[config.mk]
export PLATFORM = asap7
export DESIGN_NAME = alarm_ring_ctrl
export DESIGN_NICKNAME = d
export VERILOG_FILES = /design/src/rtl/alarm_ring_ctrl.sv
export SDC_FILE = /design/constraint.sdc
export NUM_CORES = 1
export LEC_CHECK = 0
export BUFFER_PORTS_ARGS = -buffer_cell BUFx2_ASAP7_75t_R
export CAP_MARGIN = 10
export CORE_MARGIN = 3
export CORE_UTILIZATION = 45
export CORNER = WC
export DETAILED_ROUTE_END_ITERATION = 8
export PLACE_DENSITY = 0.66
export SLEW_MARGIN = 25
export SYNTH_ARGS = -nofsm -noshare
export SYNTH_HDL_FRONTEND = slang
export SYNTH_SLANG_ARGS = --single-unit
[constraint.sdc]
# times in ps, capacitances in fF
create_clock -name clk -period 540 [get_ports clk]
set_input_delay 0 -clock clk [delete_from_list [all_inputs] [get_ports clk]]
set_output_delay 0 -clock clk [all_outputs]
set_load 10 [all_outputs]
[src/rtl/alarm_ring_ctrl.sv]
// Alarm ring sequencer: arms on AL_ON, rings on a time-match edge, handles
// user stop, a bounded number of snoozes, and a ring timeout that leaves a
// sticky "missed" flag. Runs on the slow system clock.
module alarm_ring_ctrl #(
    parameter int TICKS_PER_SEC = 10,
    parameter int RING_SEC      = 60,
    parameter int SNOOZE_SEC    = 300,
    parameter int MAX_SNOOZE    = 3
) (
    input  logic                             clk,
    input  logic                             reset,
    input  logic                             AL_ON,
    input  logic                             STOP_al,
    input  logic                             SNOOZE,
    input  logic                             time_match,
    output logic                             Alarm,
    output logic                             snoozing,
    output logic [$clog2(MAX_SNOOZE+1)-1:0]  snooze_cnt,
    output logic                             missed
);

    localparam int RING_N = RING_SEC * TICKS_PER_SEC;
    localparam int SNZ_N  = SNOOZE_SEC * TICKS_PER_SEC;
    localparam int MAX_N  = (RING_N > SNZ_N) ? RING_N : SNZ_N;
    localparam int TW     = $clog2(MAX_N);
    localparam int CW     = $clog2(MAX_SNOOZE + 1);

    typedef enum logic [1:0] {S_OFF, S_ARMED, S_RINGING, S_SNOOZE} state_t;

    state_t          state_q, state_d;
    logic [TW-1:0]   timer_q, timer_d;
    logic [CW-1:0]   cnt_q, cnt_d;
    logic            missed_q, missed_d;
    logic            alarm_q, alarm_d;
    logic            snoozing_q, snoozing_d;
    logic            match_q;
    logic            match_edge;
    logic            ring_exp;
    logic            snz_exp;

    // Next-state, counters and output decode; priority ladder from AL_ON down.
    always_comb begin
        state_d    = state_q;
        cnt_d      = cnt_q;
        missed_d   = missed_q;
        match_edge = time_match & ~match_q;
        ring_exp   = (timer_q == TW'(RING_N - 1));
        snz_exp    = (timer_q == TW'(SNZ_N - 1));

        if (!AL_ON) begin
            state_d  = S_OFF;
            cnt_d    = '0;
            missed_d = 1'b0;
        end else if (STOP_al) begin
            // STOP holds OFF in OFF; anything active falls back to ARMED.
            if (state_q != S_OFF) state_d = S_ARMED;
            cnt_d    = '0;
            missed_d = 1'b0;
        end else begin
            case (state_q)
                S_OFF:     state_d = S_ARMED;
                S_ARMED:   if (match_edge) state_d = S_RINGING;
                S_RINGING: begin
                    if (SNOOZE && (cnt_q < CW'(MAX_SNOOZE))) begin
                        state_d = S_SNOOZE;
                        cnt_d   = cnt_q + CW'(1);
                    end else if (ring_exp) begin
                        state_d  = S_ARMED;
                        missed_d = 1'b1;
                        cnt_d    = '0;
                    end
                end
                S_SNOOZE:  if (snz_exp) state_d = S_RINGING;
                default:   state_d = S_OFF;
            endcase
        end

        // Timer restarts on every state change and only runs in timed states.
        if (state_d != state_q)
            timer_d = '0;
        else if (state_q == S_RINGING || state_q == S_SNOOZE)
            timer_d = timer_q + TW'(1);
        else
            timer_d = '0;

        alarm_d    = (state_d == S_RINGING);
        snoozing_d = (state_d == S_SNOOZE);
    end

    // State, timer and registered outputs; match_q tracks time_match always.
    always_ff @(posedge clk or posedge reset) begin
        if (reset) begin
            state_q    <= S_OFF;
            timer_q    <= '0;
            cnt_q      <= '0;
            missed_q   <= 1'b0;
            alarm_q    <= 1'b0;
            snoozing_q <= 1'b0;
            match_q    <= 1'b0;
        end else begin
            state_q    <= state_d;
            timer_q    <= timer_d;
            cnt_q      <= cnt_d;
            missed_q   <= missed_d;
            alarm_q    <= alarm_d;
            snoozing_q <= snoozing_d;
            match_q    <= time_match;
        end
    end

    assign Alarm      = alarm_q;
    assign snoozing   = snoozing_q;
    assign snooze_cnt = cnt_q;
    assign missed     = missed_q;

endmodule

[asap7_excerpts/config.mk]
# Excerpt of asap7/config.mk
# A value set with ?= is a default, which the design's own settings replace.
export DONT_USE_CELLS          = *x1p*_ASAP7* *xp*_ASAP7*
export DONT_USE_CELLS          += SDF* ICG*
export IO_PLACER_H             ?= M4
export IO_PLACER_V             ?= M5
export PLACE_DENSITY ?= 0.60
export MIN_ROUTING_LAYER       ?= M2
export MIN_CLK_ROUTING_LAYER   ?= M4
export MAX_ROUTING_LAYER       ?= M7
[asap7_excerpts/tech.lef]
# Excerpt of asap7/lef/asap7_tech_1x_201209.lef
LAYER M2
  TYPE ROUTING ;
  DIRECTION HORIZONTAL ;
  WIDTH 0.018 ;
  PITCH 0.045 0.036 ;
END M2
LAYER M3
  TYPE ROUTING ;
  DIRECTION VERTICAL ;
  PITCH 0.036 ;
  WIDTH 0.018 ;
END M3
LAYER M4
  TYPE ROUTING ;
  DIRECTION HORIZONTAL ;
  PITCH 0.048 ;
  WIDTH 0.024 ;
END M4
LAYER M5
  TYPE ROUTING ;
  DIRECTION VERTICAL ;
  PITCH 0.048 ;
  WIDTH 0.024 ;
END M5
LAYER M6
  TYPE ROUTING ;
  DIRECTION HORIZONTAL ;
  PITCH 0.064 ;
  WIDTH 0.032 ;
END M6
LAYER M7
  TYPE ROUTING ;
  DIRECTION VERTICAL ;
  PITCH 0.064 ;
  WIDTH 0.032 ;
  TYPE ROUTING ;
  DIRECTION VERTICAL ;
END M7
# Excerpt of asap7/lef/asap7sc7p5t_28_R_1x_220121a.lef
SITE asap7sc7p5t
  CLASS CORE ;
  SIZE 0.054 BY 0.270 ;
END asap7sc7p5t
[asap7_excerpts/setRC.tcl]
# Excerpt of asap7/setRC.tcl
# kohm/um and fF/um, for estimates until the routed wires are extracted.
set_layer_rc -layer M2 -resistance 4.62311E-02 -capacitance 1.84542E-01
set_layer_rc -layer M3 -resistance 3.63251E-02 -capacitance 1.53955E-01
set_layer_rc -layer M4 -resistance 2.03083E-02 -capacitance 1.89434E-01
set_layer_rc -layer M5 -resistance 1.93005E-02 -capacitance 1.71593E-01
set_layer_rc -layer M6 -resistance 1.18619E-02 -capacitance 1.76146E-01
set_layer_rc -layer M7 -resistance 1.25311E-02 -capacitance 1.47030E-01
set_wire_rc -signal -resistance 3.23151E-02 -capacitance 1.73323E-01
set_wire_rc -clock -resistance 5.13971E-02 -capacitance 1.44549E-01
[asap7_excerpts/cells.lib]
/* An excerpt, not the whole library; the values are those that the flow read. Cells: for some kinds
   of gate, the type with the most total area after synthesis of run 1. It also covers part of the
   worst setup path after layout of run 1. Delay tables are given for some arcs of that path.
   Further tables are examples, with their first few index points only. Units and nominal
   conditions, the same in each file, are given once. Other cells, attributes and tables are
   omitted. */
/* asap7/lib/NLDM/asap7sc7p5t_INVBUF_RVT_SS_nldm_220122.lib.gz */
library (asap7sc7p5t_INVBUF_RVT_SS_nldm_211120) {
  delay_model : table_lookup;
  capacitive_load_unit (1,ff);
  leakage_power_unit : "1pW";
  time_unit : "1ps";
  voltage_unit : "1V";
  input_threshold_pct_fall : 50;
  input_threshold_pct_rise : 50;
  nom_temperature : 100;
  nom_voltage : 0.63;
  output_threshold_pct_fall : 50;
  output_threshold_pct_rise : 50;
  slew_lower_threshold_pct_fall : 10;
  slew_lower_threshold_pct_rise : 10;
  slew_upper_threshold_pct_fall : 90;
  slew_upper_threshold_pct_rise : 90;
  operating_conditions (PVT_0P63V_100C) {
    process : 1;
    temperature : 100;
    voltage : 0.63;
  }
  cell (BUFx6f_ASAP7_75t_R) {
    area : 0.1458;
    leakage_power () {
      value : 5657.71;
    }
    pin (Y) {
      direction : output;
      function : "A";
    }
    pin (A) {
      direction : input;
      capacitance : 1.11924;
    }
  }
}
/* asap7/lib/NLDM/asap7sc7p5t_OA_RVT_SS_nldm_211120.lib.gz */
library (asap7sc7p5t_OA_RVT_SS_nldm_211120) {
  lu_table_template (delay_template_7x7_x1) {
    variable_1 : input_net_transition;
    variable_2 : total_output_net_capacitance;
  }
  power_lut_template (power_template_7x7_x1) {
    variable_1 : input_transition_time;
    variable_2 : total_output_net_capacitance;
  }
  cell (OA211x2_ASAP7_75t_R) {
    area : 0.11664;
    pin (Y) {
      direction : output;
      function : "(A1 * B * C) + (A2 * B * C)";
      timing () {
        related_pin : "A2";
        timing_sense : positive_unate;
        timing_type : combinational;
        cell_rise (delay_template_7x7_x1) {
          index_1 ("5, 10, 20, 40, 80, 160, 320");
          index_2 ("1.44, 2.88, 5.76, 11.52, 23.04, 46.08, 92.16");
          values ( \
            "37.2844, 43.7591, 54.6589, 74.1348, 111.435, 185.298, 332.682", \
            "38.6386, 45.1171, 56.013, 75.4973, 112.799, 186.667, 334.032", \
            "41.541, 48.0157, 58.9054, 78.4, 115.705, 189.584, 336.954", \
            "47.8231, 54.2805, 65.1626, 84.6515, 121.968, 195.848, 343.224", \
            "58.3375, 64.9339, 75.8598, 95.3524, 132.721, 206.547, 353.871", \
            "72.3161, 79.0523, 90.2397, 109.89, 147.56, 221.516, 368.843", \
            "91.0032, 98.3797, 109.835, 129.669, 167.146, 241.379, 388.786" \
          );
        }
      }
    }
    pin (A1) {
      direction : input;
      capacitance : 0.452518;
    }
    pin (A2) {
      direction : input;
      capacitance : 0.481403;
    }
    pin (B) {
      direction : input;
      capacitance : 0.364942;
    }
    pin (C) {
      direction : input;
      capacitance : 0.375156;
    }
  }
  cell (OA21x2_ASAP7_75t_R) {
    area : 0.10206;
    leakage_power () {
      value : 2495.68;
    }
    pin (Y) {
      direction : output;
      function : "(A1 * B) + (A2 * B)";
      internal_power () {
        related_pin : "B";
        when : "(!A1 * A2)";
        rise_power (power_template_7x7_x1) {
          index_1 ("5, 10, 20");
          index_2 ("1.44, 2.88, 5.76");
          values ( \
            "0.137654, 0.143701, 0.149335", \
            "0.135728, 0.141562, 0.147293", \
            "0.132475, 0.137758, 0.143481" \
          );
        }
      }
    }
    pin (A1) {
      direction : input;
      capacitance : 0.513005;
    }
    pin (A2) {
      direction : input;
      capacitance : 0.542924;
    }
    pin (B) {
      direction : input;
      capacitance : 0.531608;
    }
  }
}
/* asap7/lib/NLDM/asap7sc7p5t_SEQ_RVT_SS_nldm_220123.lib */
library (asap7sc7p5t_SEQ_RVT_SS_nldm_220123) {
  lu_table_template (delay_template_7x7) {
    variable_1 : input_net_transition;
    variable_2 : total_output_net_capacitance;
  }
  power_lut_template (passive_power_template_7x1) {
    variable_1 : input_transition_time;
  }
  cell (DFFASRHQNx1_ASAP7_75t_R) {
    area : 0.37908;
    leakage_power () {
      value : 4004.39;
    }
    pin (QN) {
      direction : output;
      function : "IQN";
      timing () {
        related_pin : "CLK";
        timing_sense : non_unate;
        timing_type : rising_edge;
        cell_fall (delay_template_7x7) {
          index_1 ("5, 10, 20, 40, 80, 160, 320");
          index_2 ("0.72, 1.44, 2.88, 5.76, 11.52, 23.04, 46.08");
          values ( \
            "80.3453, 89.6984, 103.894, 124.444, 157.11, 215.258, 327.35", \
            "82.1774, 91.5516, 105.75, 126.286, 158.988, 217.08, 329.112", \
            "85.879, 95.2297, 109.433, 129.978, 162.66, 220.817, 332.963", \
            "92.7843, 102.134, 116.347, 136.878, 169.595, 227.733, 339.94", \
            "103.8, 113.186, 127.4, 147.952, 180.674, 238.76, 350.848", \
            "119.48, 128.851, 143.06, 163.615, 196.357, 254.443, 366.515", \
            "141.763, 151.05, 165.217, 185.76, 218.484, 276.574, 388.898" \
          );
        }
      }
    }
    pin (CLK) {
      direction : input;
      capacitance : 0.433982;
      internal_power () {
        when : "(!D * !RESETN * !SETN * !QN)";
        rise_power (passive_power_template_7x1) {
          index_1 ("5, 10");
          values ( \
            "0.212268, 0.210696" \
          );
        }
      }
    }
    pin (D) {
      direction : input;
      capacitance : 0.527811;
    }
    pin (RESETN) {
      direction : input;
      capacitance : 0.704025;
    }
    pin (SETN) {
      direction : input;
      capacitance : 1.02641;
    }
    ff (IQN,IQNN) {
      clear : "!SETN";
      clocked_on : "CLK";
      next_state : "!D";
      preset : "!RESETN";
    }
  }
}
/* asap7/lib/NLDM/asap7sc7p5t_SIMPLE_RVT_SS_nldm_211120.lib.gz */
library (asap7sc7p5t_SIMPLE_RVT_SS_nldm_211120) {
  lu_table_template (delay_template_7x7_x1) {
    variable_1 : input_net_transition;
    variable_2 : total_output_net_capacitance;
  }
  cell (NAND2x1_ASAP7_75t_R) {
    area : 0.08748;
    leakage_power () {
      value : 1019.9;
    }
    pin (Y) {
      direction : output;
      function : "(!A) + (!B)";
    }
    pin (A) {
      direction : input;
      capacitance : 0.924899;
    }
    pin (B) {
      direction : input;
      capacitance : 0.924444;
    }
  }
  cell (OR4x1_ASAP7_75t_R) {
    area : 0.10206;
    pin (Y) {
      direction : output;
      function : "(A) + (B) + (C) + (D)";
      timing () {
        related_pin : "D";
        timing_sense : positive_unate;
        timing_type : combinational;
        cell_fall (delay_template_7x7_x1) {
          index_1 ("5, 10, 20, 40, 80, 160, 320");
          index_2 ("0.72, 1.44, 2.88, 5.76, 11.52, 23.04, 46.08");
          values ( \
            "56.8821, 63.1783, 73.3117, 90.016, 119.582, 175.923, 287.422", \
            "57.9101, 64.2198, 74.318, 91.0416, 120.609, 176.954, 288.462", \
            "59.705, 66.0229, 76.118, 92.8381, 122.403, 178.752, 290.258", \
            "62.8918, 69.2171, 79.3043, 96.0238, 125.631, 181.93, 293.455", \
            "68.3739, 74.7798, 84.9038, 101.72, 131.353, 187.615, 299.114", \
            "75.2236, 81.9544, 92.5313, 109.861, 140.027, 196.596, 308.073", \
            "85.4376, 92.6479, 103.887, 121.816, 152.666, 209.758, 321.758" \
          );
        }
      }
    }
    pin (A) {
      direction : input;
      capacitance : 0.553988;
    }
    pin (B) {
      direction : input;
      capacitance : 0.50988;
    }
    pin (C) {
      direction : input;
      capacitance : 0.505853;
    }
    pin (D) {
      direction : input;
      capacitance : 0.524946;
    }
  }
}
Cells and area after synthesis of run 1, for the excerpt's cell types:

Instances and area
* DFFASRHQNx1: number 20, area 7.582 µm²
* OA21x2: number 13, area 1.327 µm²
* OA211x2: number 9, area 1.050 µm²
* NAND2x1: number 11, area 0.962 µm²
* BUFx6f: number 6, area 0.875 µm²
* OR4x1: number 2, area 0.204 µm²
* other types (21): number 53, area 4.695 µm²
* all cells: number 114, area 16.694 µm²

Slew, load and delay along the final worst setup path of run 1:

Extracted parasitics: loads include the wires, and delays are computed at the effective capacitance, not at the whole load.

* path kind: reg2reg
* clock arrival at the launching flip-flop: 70.4 ps

Arcs
* DFFASRHQNx1: arc CLK->QN, edge in and out rise->fall, wire delay to the input 0.0 ps, slew at the input 56.4 ps, fanout 4, output load 3.09 fF, arc delay 122.3 ps
* OR3x1: arc C->Y, edge in and out fall->fall, wire delay to the input 0.2 ps, slew at the input 62.6 ps, fanout 3, output load 2.12 fF, arc delay 63.2 ps
* OR4x1: arc D->Y, edge in and out fall->fall, wire delay to the input 0.1 ps, slew at the input 34.2 ps, fanout 1, output load 0.51 fF, arc delay 60.1 ps
* OR5x1: arc E->Y, edge in and out fall->fall, wire delay to the input 0.0 ps, slew at the input 20.8 ps, fanout 1, output load 0.85 fF, arc delay 75.1 ps
* AO211x2: arc A2->Y, edge in and out fall->fall, wire delay to the input 0.1 ps, slew at the input 27.3 ps, fanout 3, output load 2.89 fF, arc delay 46.4 ps
* NOR3x1: arc B->Y, edge in and out fall->rise, wire delay to the input 0.1 ps, slew at the input 24.5 ps, fanout 12, output load 7.64 fF, arc delay 65.5 ps
* OA211x2: arc A2->Y, edge in and out rise->rise, wire delay to the input 2.2 ps, slew at the input 122.9 ps, fanout 1, output load 0.76 fF, arc delay 62.7 ps

* arrival time: 568.5 ps
* data required time: 583.6 ps
* path slack: 15.2 ps

==> results of run 1 <==
==> cell families (layout without fill, tap and decap cells) <==
family / count (synthesis) / in the layout / share of synthesized area, %
AO/OA/AOI/OAI: 25 / 25 / 17.03
XOR/XNOR: 3 / 3 / 2.882
buffers and inverters: 26 / 43 / 11.62
AND/OR/NAND/NOR: 39 / 39 / 22.79
other: 1 / 20 / 0.2620
flip-flops: 20 / 20 / 45.41
==> path summary, 6_finish.rpt <==
kind	endpoint	cells after the start
worst min-delay path	snooze_cnt[1]	4
worst max register to register	timer_q[4]	6
min in group clk	state_q[0]	5
worst min register to register	missed	2
max in group asynchronous	timer_q[2]	4
worst max-delay path	timer_q[4]	6
==> repair_timing <==
item | 4_1_cts | 5_1_grt
endpoints found under the setup margin | 0 | 0
hold buffers | 9 | 0
endpoints found under the hold margin | 25 | 0
==> state kept, by name, summed over array words and instances (netlist names) <==
| name | cells |
|---|---|
| Alarm | 1 |
| match_q | 1 |
| missed | 1 |
| snooze_cnt | 2 |
| snoozing | 1 |
| state_q | 2 |
| timer_q | 12 |
==> per-stage QoR <==
| stage | std cells | hold slack [ps] | setup slack [ps] | util [%] | power [W] |
|---|---|---|---|---|---|
| after floorplan | 133 | -18.86 | 19.40 | - | 0.00002391 |
| after global placement | 179 | 11.33 | 27.29 | 54.17 | 0.00002483 |
| after detailed placement | 179 | 11.73 | 22.29 | 54.21 | 0.00002487 |
| after CTS | 192 | 3.778 | 15.21 | 57.27 | 0.00004485 |
| after global routing | 192 | 3.486 | 0.2044 | 57.27 | 0.00004643 |
| final | 192 | 1.079 | 15.15 | 57.27 | 0.00004489 |
==> power by group <==
group          leakage [nW]  switching (W)   total [W]  internal (W)
Combinational           163     0.00000315  0.00000520    0.00000188
Clock                  6.13      0.0000106   0.0000199    0.00000934
Sequential             37.0    0.000000268   0.0000198     0.0000195
==> per-layer routing <==
| layer | GRT usage, % | wire length (um) |
|---|---|---|
| M2 | 5.356 | 109 |
| M3 | 4.945 | 144 |
| M4 | 1.074 | 19 |
| M5 | 0.8458 | 10 |
| M6 | 0 | 0 |
| M7 | 0 | 0 |
==> cell type report <==
type / count / share of cell area [%]
clock buffer: 4 / 2.004
multi-input combinational: 67 / 36.30
timing repair buffer: 24 / 8.909
sequential: 20 / 38.60
tap: 42 / 6.236
inverter: 15 / 3.489
tie: 20 / 4.454
==> tightest hold or removal path: stages <==
cell and delay (ps):
BUFx2 23, BUFx2 26, BUFx2 28, INVx2 51
==> cell usage in the layout, fill, tap and decap left out, types with 3 or more instances in the layout <==
master / count
NAND2x1: 11
TIEHIx1: 20
AND3x1: 4
BUFx2: 27
OR3x1: 4
INVx1: 13
XOR2x2: 3
AND2x2: 5
OA211x2: 9
OA21x2: 13
DFFASRHQNx1: 20
==> summary.md, run 1 <==
| Metric | Value |
|---|---|
| Status | `complete, no violations` |
| Yosys top cell area share | `45.41%` |
| TNS Setup | `0 ps` |
| Area leader, netlist | `DFFASRHQNx1` |
| DRC violation count after routing | `0` |
| RSZ-0062 raised after global routing | `no` |
| HP Class | `input port to asynchronous set/reset pin` |
| Vias in the first global route | `1053` |
| Worst-skew pair later-pin latency | `70 ps` |
| First drt pass iteration count | `3` |
| DRT iter0 DRCs | `19` |
| Routed Antenna Nets | `0` |
| Critical path cell sequence | `OR3x1, OR4x1, OR5x1, AO211x2, NOR3x1, OA211x2` |
| WL/cell | `~1.5 um` |
| Clock Pin Slew Worst Setup and Hold Paths | `56 ps` |
| Yosys warning total | `1` |
| Detailed placer's ending HPWL | `225.9 um` |
| Final Hold Fails | `0` |
| Distinct cells, synth | `27` |
| Worst-path maximum fanout | `12` |
| Number of port buffers | `10` |
| Number of max-cap violations | `0` |
| CP max-delay cell | `DFFASRHQNx1` |
| H-tree levels | `1` |
| Total Die Area | `146.2 sq um` |
| Final setup viols | `0` |
| Clock sink total | `20` |
| Register area | `about 7.6 sq um` |
| Final worst path period share | `97.19%` |
| Area grow syn2layout | `17.64%` |
| Vias after detailed routing | `around 1100` |
| CTS tree | `built` |
| Gr ovfl total | `0` |
| R2R setup slack | `15 ps` |
| Initial core utilization | `between 40% and 50%` |
| Post-route design area | `19.64 sq um` |
| Share of cells above drive strength 1 | `about 45%` |
| Maximum clock path buffer count | `2` |
| Top Family by Delay on Critical Path | `simple AND/OR/NAND/NOR gates` |
| GP Congestion | `0.4774` |
| Largest net degree at the start of global routing | `21` |
| WP data required | `584 ps` |
| Post-Syn Instances | `114` |
| Antenna fix cells | `0` |
| First-pass GRT wire length | `490 um` |
| RR Startpoint | `timer_q[0]` |
| Crit path DAT | `568 ps` |
| Max stage delay on crit path | `between 100 and 150 ps` |
| Io pins | `11` |
| Synth async-reset ratio | `100.0%` |
| Pins over their slew limit | `0` |
| Endpoint type of the worst setup path | `flop` |
| Shortest period the worst path allows | `524.8 ps` |
| DRT Wirelength | `283 um` |
| Seq/Total Area, Yosys | `45.41%` |
| VDD IR max | `0.8060 mV` |
| Total setup buffers inserted after CTS | `0` |
| Post-Syn Area per Cell | `0.1464 sq um` |
| Worst Path Buf+Inv | `0` |
| Die height | `12.09 um` |
| Worst slew margin | `59.00%` |
| Most frequent cells after synthesis | `DFFASRHQNx1, INVx1, OA21x2` |
| Fmax | `approximately 1.9 GHz` |
| Final Skew | `7.936 ps` |
| TritonCTS Buffers | `3` |
| CORE AREA | `34.29 sq um` |
| Gr usage total | `2.514%` |
| Worst slew pin tran | `131.2 ps` |
| # nets final | `roughly 160` |
| Vias/cell | `5.661` |
| Die W | `12.09 um` |
| Cell area after placement | `18.59 sq um` |
| Crit path from | `timer_q[0]` |
| Synth top area cells | `DFFASRHQNx1, OA21x2, OA211x2` |
| Critical Path Start Type | `flop` |
| Footprint of the multi-input gates | `7.130 sq um` |
| Most common flop cell mapped by yosys | `DFFASRHQNx1` |
| Filler cell count | `195` |
| Synthesized area | `16.69 sq um` |
| CTS root buffer | `BUFx2` |
| Pleak | `206.6 nW` |
| Most frequent cell after synthesis | `DFFASRHQNx1` |
| Critical Setup Path Class | `flop to flop` |
| Site Rows | `21` |
| Cell Pwr Density | `between 2000 and 2500 nW/um^2` |
| CTS resizes | `0` |
| #FFs+latches synth | `20` |
Note: power is estimated with default switching activity, not from simulation.
==> inputs of run 2 (changes only) <==
--- a/config.mk
+++ b/config.mk
@@ -10,6 +10,7 @@
 export CORE_MARGIN = 3
 export CORE_UTILIZATION = 45
 export CORNER = WC
+export CTS_BUF_LIST = BUFx2_ASAP7_75t_R
 export DETAILED_ROUTE_END_ITERATION = 8
 export PLACE_DENSITY = 0.66
 export SLEW_MARGIN = 25
==> summary.md, run 2 (synthesis results as in run 1) <==
| Metric | Value |
|---|---|
| Final Skew | `7.443 ps (-0.4931 ps)` |
| Total setup buffers inserted after CTS | `0 (unchanged)` |
| Detailed placer's ending HPWL | `225.9 um (unchanged)` |
| Total power | `0.00004079 W (-9.1%)` |
| R2R setup slack | `28 ps (+13 ps)` |
| Endpoint type of the worst setup path | `flop` |
| Critical Path Sink | `timer_q[9]` |
| CP max-delay cell | `DFFASRHQNx1` |
| TNS Setup | `0 ps (unchanged)` |
| Crit path DAT | `557 ps (-12 ps)` |
| Number of port buffers | `10 (unchanged)` |
| Total Die Area | `146.2 sq um (unchanged)` |
| Gr usage total | `2.514% (unchanged)` |
| # placed instances | `179 (unchanged)` |
| Worst-path maximum fanout | `12 (unchanged)` |
| Fmax | `1.954 GHz (+2.6%)` |
| Gr ovfl total | `0 (unchanged)` |
| DRC violation count after routing | `0 (unchanged)` |
| Number of max-cap violations | `0 (unchanged)` |
| GRT M2 Usage | `5.356% (unchanged)` |
| First-pass GRT wire length | `490 um (unchanged)` |
| Area grow syn2layout | `17.73% (about the same)` |
| Worst slew pin tran | `131.5 ps (+0.3015 ps)` |
| GP Congestion | `0.4774 (unchanged)` |
| Io pins | `11 (unchanged)` |
| Hold slack | `0.4119 ps (-0.6670 ps)` |
| Routed Antenna Nets | `0 (unchanged)` |
| Status | `complete, no violations` |
| Final design utilization | `57.31% (about the same)` |
| Shortest period the worst path allows | `511.6 ps (-13.20 ps)` |
| Crit path from | `timer_q[0]` |
| VDD IR max | `0.7854 mV (-2.6%)` |
| Critical Path Start Type | `flop` |
| DRT iter0 DRCs | `13 (-6)` |
| M4 Resource Use GR | `1.074% (unchanged)` |
| GRT Max-Usage Layer | `M2` |
| Vias after detailed routing | `1096 (+0.83%)` |
| Worst Path Buf+Inv | `0 (unchanged)` |
| Final setup viols | `0 (unchanged)` |
| HP Class | `input port to asynchronous set/reset pin` |
| Critical path cell sequence | `NOR3x1, AND5x1, AND3x1, AO211x2, AND4x2, OA211x2` |
| Top Family by Delay on Critical Path | `simple AND/OR/NAND/NOR gates` |
| Clock Pin Slew Worst Setup and Hold Paths | `57 ps (about the same)` |
| Final worst path period share | `94.75% (-2.4 points)` |
| Commonest non-fill, non-tap cell in the layout | `BUFx2` |
| Largest Register | `timer_q` |
| CTS root buffer | `BUFx2` |
| H-tree levels | `1 (unchanged)` |
| Filler cell count | `200 (+2.6%)` |
| Pleak | `205.2 nW (-0.70%)` |
| Final Hold Fails | `0 (unchanged)` |
| CORE AREA | `34.29 sq um (unchanged)` |
| RSZ-0062 raised after global routing | `no` |
| Share of cells above drive strength 1 | `45.33% (+0.67 points)` |
| RR Startpoint | `timer_q[0]` |
| Vias/cell | `5.708 (+0.83%)` |
| Maximum clock path buffer count | `2 (unchanged)` |
| Max FFs per register | `12 (unchanged)` |
| Antenna fix cells | `0 (unchanged)` |
| Max stage delay on crit path | `123 ps (about the same)` |
| Die W | `12.09 um (unchanged)` |
| Clock sink total | `20 (unchanged)` |
| First drt pass iteration count | `3 (unchanged)` |
| CTS tree | `built` |
| Worst-skew pair later-pin latency | `71 ps (about the same)` |
| WP data required | `585 ps (about the same)` |
| # nets final | `157 (unchanged)` |
| Pins over their slew limit | `0 (unchanged)` |
| Die height | `12.09 um (unchanged)` |
| Worst slew margin | `58.91% (-0.094 points)` |
| M3 usage | `4.945% (unchanged)` |
| Initial core utilization | `48.68% (unchanged)` |
| Largest net degree at the start of global routing | `21 (unchanged)` |
| Final std cells w/o fill | `192 (unchanged)` |
| Most frequent cells in the layout | `BUFx2, DFFASRHQNx1, TIEHIx1` |
| Vias in the first global route | `1053 (unchanged)` |
| DRT Wirelength | `284 um (+0.35%)` |
| TritonCTS Buffers | `3 (unchanged)` |
| Critical Setup Path Class | `flop to flop` |
| Worst Reg-to-Reg Cells | `6 (unchanged)` |
| Reg2reg end | `timer_q[9]` |
| Site Rows | `21 (unchanged)` |
| Cell Pwr Density | `2075 nW/um^2 (-9.2%)` |
| WL/cell | `1.479 um (+0.35%)` |
| Crit path depth | `6 (unchanged)` |
-- run 2: cell count changes in the layout (fill, tap and decap cells not counted), sizes merged --
cell	delta
BUF	-1
INV	+1
-- run 2: layout make-up --
cell class	count	area (sq um)	share of cell area [%]
well taps	42	1.225	6.231
clock buffers	3	0.2187	1.113
tie cells	20	0.8748	4.451
inverters	15	0.6853	3.487
multi-input cells	67	7.261	36.94
clock inverters	1	0.05832	0.2967
flip-flops and latches	20	7.582	38.58
repair buffers	24	1.750	8.902
-- run 2: worst min path at each step --
stage                    start       endpoint  depth (start not counted)
floorplan           time_match        match_q                          0
global placement    time_match        match_q                          1
detailed placement  time_match        match_q                          1
CTS                 time_match        match_q                          4
global route             reset     timer_q[9]                          4
finish                   reset  snooze_cnt[1]                          4
-- run 2: stage by stage --
step	setup slack, ps	cell area [sq um]
global route	14.64	19.65
global placement	27.29	18.57
floorplan	19.40	17.53
finish	28.36	19.65
detailed placement	22.29	18.59
CTS	16.24	19.52
-- run 2: routing by layer --
layer	vias up	routed length [um]
M1	431	-
M2	602	111
M3	52	142
M4	11	20
M5	0	11
M6	0	0
M7	-	0
-- run 2: report_power, final --
part	internal (W)	total, W	switching [W]
Sequential	0.0000195	0.0000198	0.000000268
Clock	0.00000489	0.0000158	0.0000109
Combinational	0.00000189	0.00000523	0.00000318
-- run 2: what timing repair did --
action,in CTS,in global routing
gates resized for setup,0,1
endpoints found under the setup margin,0,1
hold endpoints to repair,25,0
hold buffers,9,0
-- run 2: worst register-to-register path, stage by stage (launching register included) --
cell and delay (ps):
DFFASRHQNx1 123, NOR3x1 37, AND5x1 66, AND3x1 60
AO211x2 60, AND4x2 83, OA211x2 56
==> inputs of run 3 (changes only) <==
--- a/config.mk
+++ b/config.mk
@@ -7,12 +7,12 @@
 export LEC_CHECK = 0
 export BUFFER_PORTS_ARGS = -buffer_cell BUFx2_ASAP7_75t_R
 export CAP_MARGIN = 10
-export CORE_MARGIN = 3
+export CORE_MARGIN = 1.2
 export CORE_UTILIZATION = 45
 export CORNER = WC
 export CTS_BUF_LIST = BUFx2_ASAP7_75t_R
 export DETAILED_ROUTE_END_ITERATION = 8
-export PLACE_DENSITY = 0.66
+export PLACE_DENSITY = 0.64
 export SLEW_MARGIN = 25
 export SYNTH_ARGS = -nofsm -noshare
 export SYNTH_HDL_FRONTEND = slang
==> constraint.sdc (replaced) <==
# times in ps, capacitances in fF
create_clock -name clk -period 582 [get_ports clk]
set_input_delay 0 -clock clk [delete_from_list [all_inputs] [get_ports clk]]
set_output_delay 0 -clock clk [all_outputs]
set_load 10 [all_outputs]
==> summary.md, run 3 (synthesis results as in run 1) <==
| Metric | Value |
|---|---|
| Shortest period the worst path allows | `538.8 ps (+27.15 ps)` |
| Final setup viols | `0 (unchanged)` |
| WP data required | `623 ps (+38 ps)` |
| Pins over their slew limit | `0 (unchanged)` |
| Endpoint type of the worst setup path | `flop` |
| Share of cells above drive strength 1 | `41.96% (-3.4 points)` |
| Worst-path maximum fanout | `12 (unchanged)` |
| Hold slack | `5.995 ps (+5.584 ps)` |
| Total Die Area | `72.08 sq um (-51%)` |
| DRT Wirelength | `267 um (-6.0%)` |
| TNS Setup | `0 ps (unchanged)` |
| Routed Antenna Nets | `0 (unchanged)` |
| Critical Setup Path Class | `flop to flop` |
| Commonest non-fill, non-tap cell in the layout | `BUFx2` |
| Clock sink total | `20 (unchanged)` |
| Number of max-cap violations | `0 (unchanged)` |
| Maximum clock path buffer count | `2 (unchanged)` |
| Worst slew pin tran | `132.3 ps (+0.7889 ps)` |
| DRT iter0 DRCs | `18 (+5)` |
| Max FFs per register | `12 (unchanged)` |
| First drt pass iteration count | `2 (-1)` |
| TritonCTS Buffers | `3 (unchanged)` |
| Vias after detailed routing | `1049 (-4.3%)` |
| Clock Pin Slew Worst Setup and Hold Paths | `48 ps (-8 ps)` |
| VDD IR max | `0.7090 mV (-9.7%)` |
| Largest Register | `timer_q` |
| Gr ovfl total | `0 (unchanged)` |
| Vias in the first global route | `1068 (+1.4%)` |
| Io pins | `11 (unchanged)` |
| Antenna fix cells | `0 (unchanged)` |
| Site Rows | `22 (+4.8%)` |
| CTS tree | `built` |
| WL/cell | `1.428 um (-3.5%)` |
| RSZ-0062 raised after global routing | `no` |
| Number of port buffers | `10 (unchanged)` |
| Cell Pwr Density | `1887 nW/um^2 (-9.1%)` |
| # nets final | `151 (-3.8%)` |
| CTS Hold Bufs | `7 (-2)` |
| Detailed placer's ending HPWL | `203.1 um (-10%)` |
| Final worst path period share | `92.58% (-2.2 points)` |
| Worst slew margin | `58.66% (-0.25 points)` |
| H-tree levels | `1 (unchanged)` |
| Filler cell count | `183 (-8.5%)` |
| GP Congestion | `0.5261 (+10%)` |
| Critical Path Start Type | `flop` |
| Footprint of the multi-input gates | `7.130 sq um (-1.8%)` |
| Vias/cell | `5.610 (-1.7%)` |
| Die height | `8.490 um (-30%)` |
| Initial core utilization | `46.47% (-2.2 points)` |
| Most frequent cells in the layout | `BUFx2, DFFASRHQNx1, TIEHIx1` |
| DRC violation count after routing | `0 (unchanged)` |
| Fmax | `1.856 GHz (-5.0%)` |
| Crit path DAT | `579 ps (+23 ps)` |
| Final Hold Fails | `0 (unchanged)` |
| First-pass GRT wire length | `461 um (-5.9%)` |
| Total setup buffers inserted after CTS | `0 (unchanged)` |
| CORE AREA | `35.93 sq um (+4.8%)` |
| Register area | `7.582 sq um (unchanged)` |
| Worst-skew pair later-pin latency | `67 ps (-5 ps)` |
| Pleak | `193.4 nW (-5.7%)` |
| Final Skew | `6.145 ps (-1.298 ps)` |
| CTS root buffer | `BUFx2` |
| CTS resizes | `0 (unchanged)` |
| Gr usage total | `5.186% (+2.7 points)` |
| Area grow syn2layout | `14.32%` |
| HP Class | `input port to flop` |
| Status | `complete, no violations` |
| Largest net degree at the start of global routing | `21 (unchanged)` |
| Die W | `8.490 um (-30%)` |
[run 3: cell types whose count changed in the layout (fill, tap and decap cells not counted), sizes merged]
cell  before  now
BUF       27   21
INV       16   15
[run 3: layout make-up]
class,count,area share [%]
Clock buffer,3,1.146
Inverter,15,3.591
Multi-Input combinational cell,67,37.36
Sequential cell,20,39.73
Tap cell,44,6.723
Tie cell,20,4.584
Timing Repair Buffer,18,6.875
[run 3: worst paths after layout]
| path | start | endpoint | slack [ps] | cells past startpoint |
|---|---|---|---|---|
| max in group asynchronous | reset | timer_q[11] | 534 | 4 |
| min in group asynchronous | reset | snooze_cnt[0] | 9 | 4 |
| max reg2reg | timer_q[0] | timer_q[8] | 43 | 6 |
| min | STOP_al | snooze_cnt[0] | 6 | 4 |
| min reg2reg | missed | missed | 105 | 2 |
| max | timer_q[0] | timer_q[8] | 43 | 6 |
[run 3: critical path: stages (launching register included)]
cell and delay, ps:
DFFASRHQNx1 131, OR3x1 66, OR4x1 61, OR5x1 76, AO211x2 46, NOR3x1 66
OA211x2 63
[run 3: per-layer routing]
metal	vias to the layer above	global-route usage, %	routed length (um)
M1	419	-	-
M2	597	10.40	105
M3	26	11.33	139
M4	7	1.243	14
M5	0	2.165	7
M6	0	0	0
M7	-	0	0
[run 3: where the power goes]
group | total [W] | internal (W) | switching [W]
clock | 0.0000129 | 0.00000418 | 0.00000874
combinational | 0.00000469 | 0.00000165 | 0.00000289
sequential | 0.0000184 | 0.0000181 | 0.000000271
total | 0.0000360 | 0.0000239 | 0.0000119
[run 3: through the flow]
step | instances | total power [W] | utilization [%] | setup WS [ps] | area [sq um]
6_report | 187 | 0.00003601 | 53.13 | 43.20 | 19.09
5_1_grt | 187 | 0.00003790 | 53.13 | 25.06 | 19.09
4_1_cts | 187 | 0.00003664 | 53.13 | 42.63 | 19.09
3_5_place_dp | 177 | 0.00002307 | 51.10 | 48.94 | 18.36
3_3_place_gp | 177 | 0.00002302 | 51.06 | 54.48 | 18.34
2_1_floorplan | 133 | 0.00002220 | - | 61.40 | 17.53
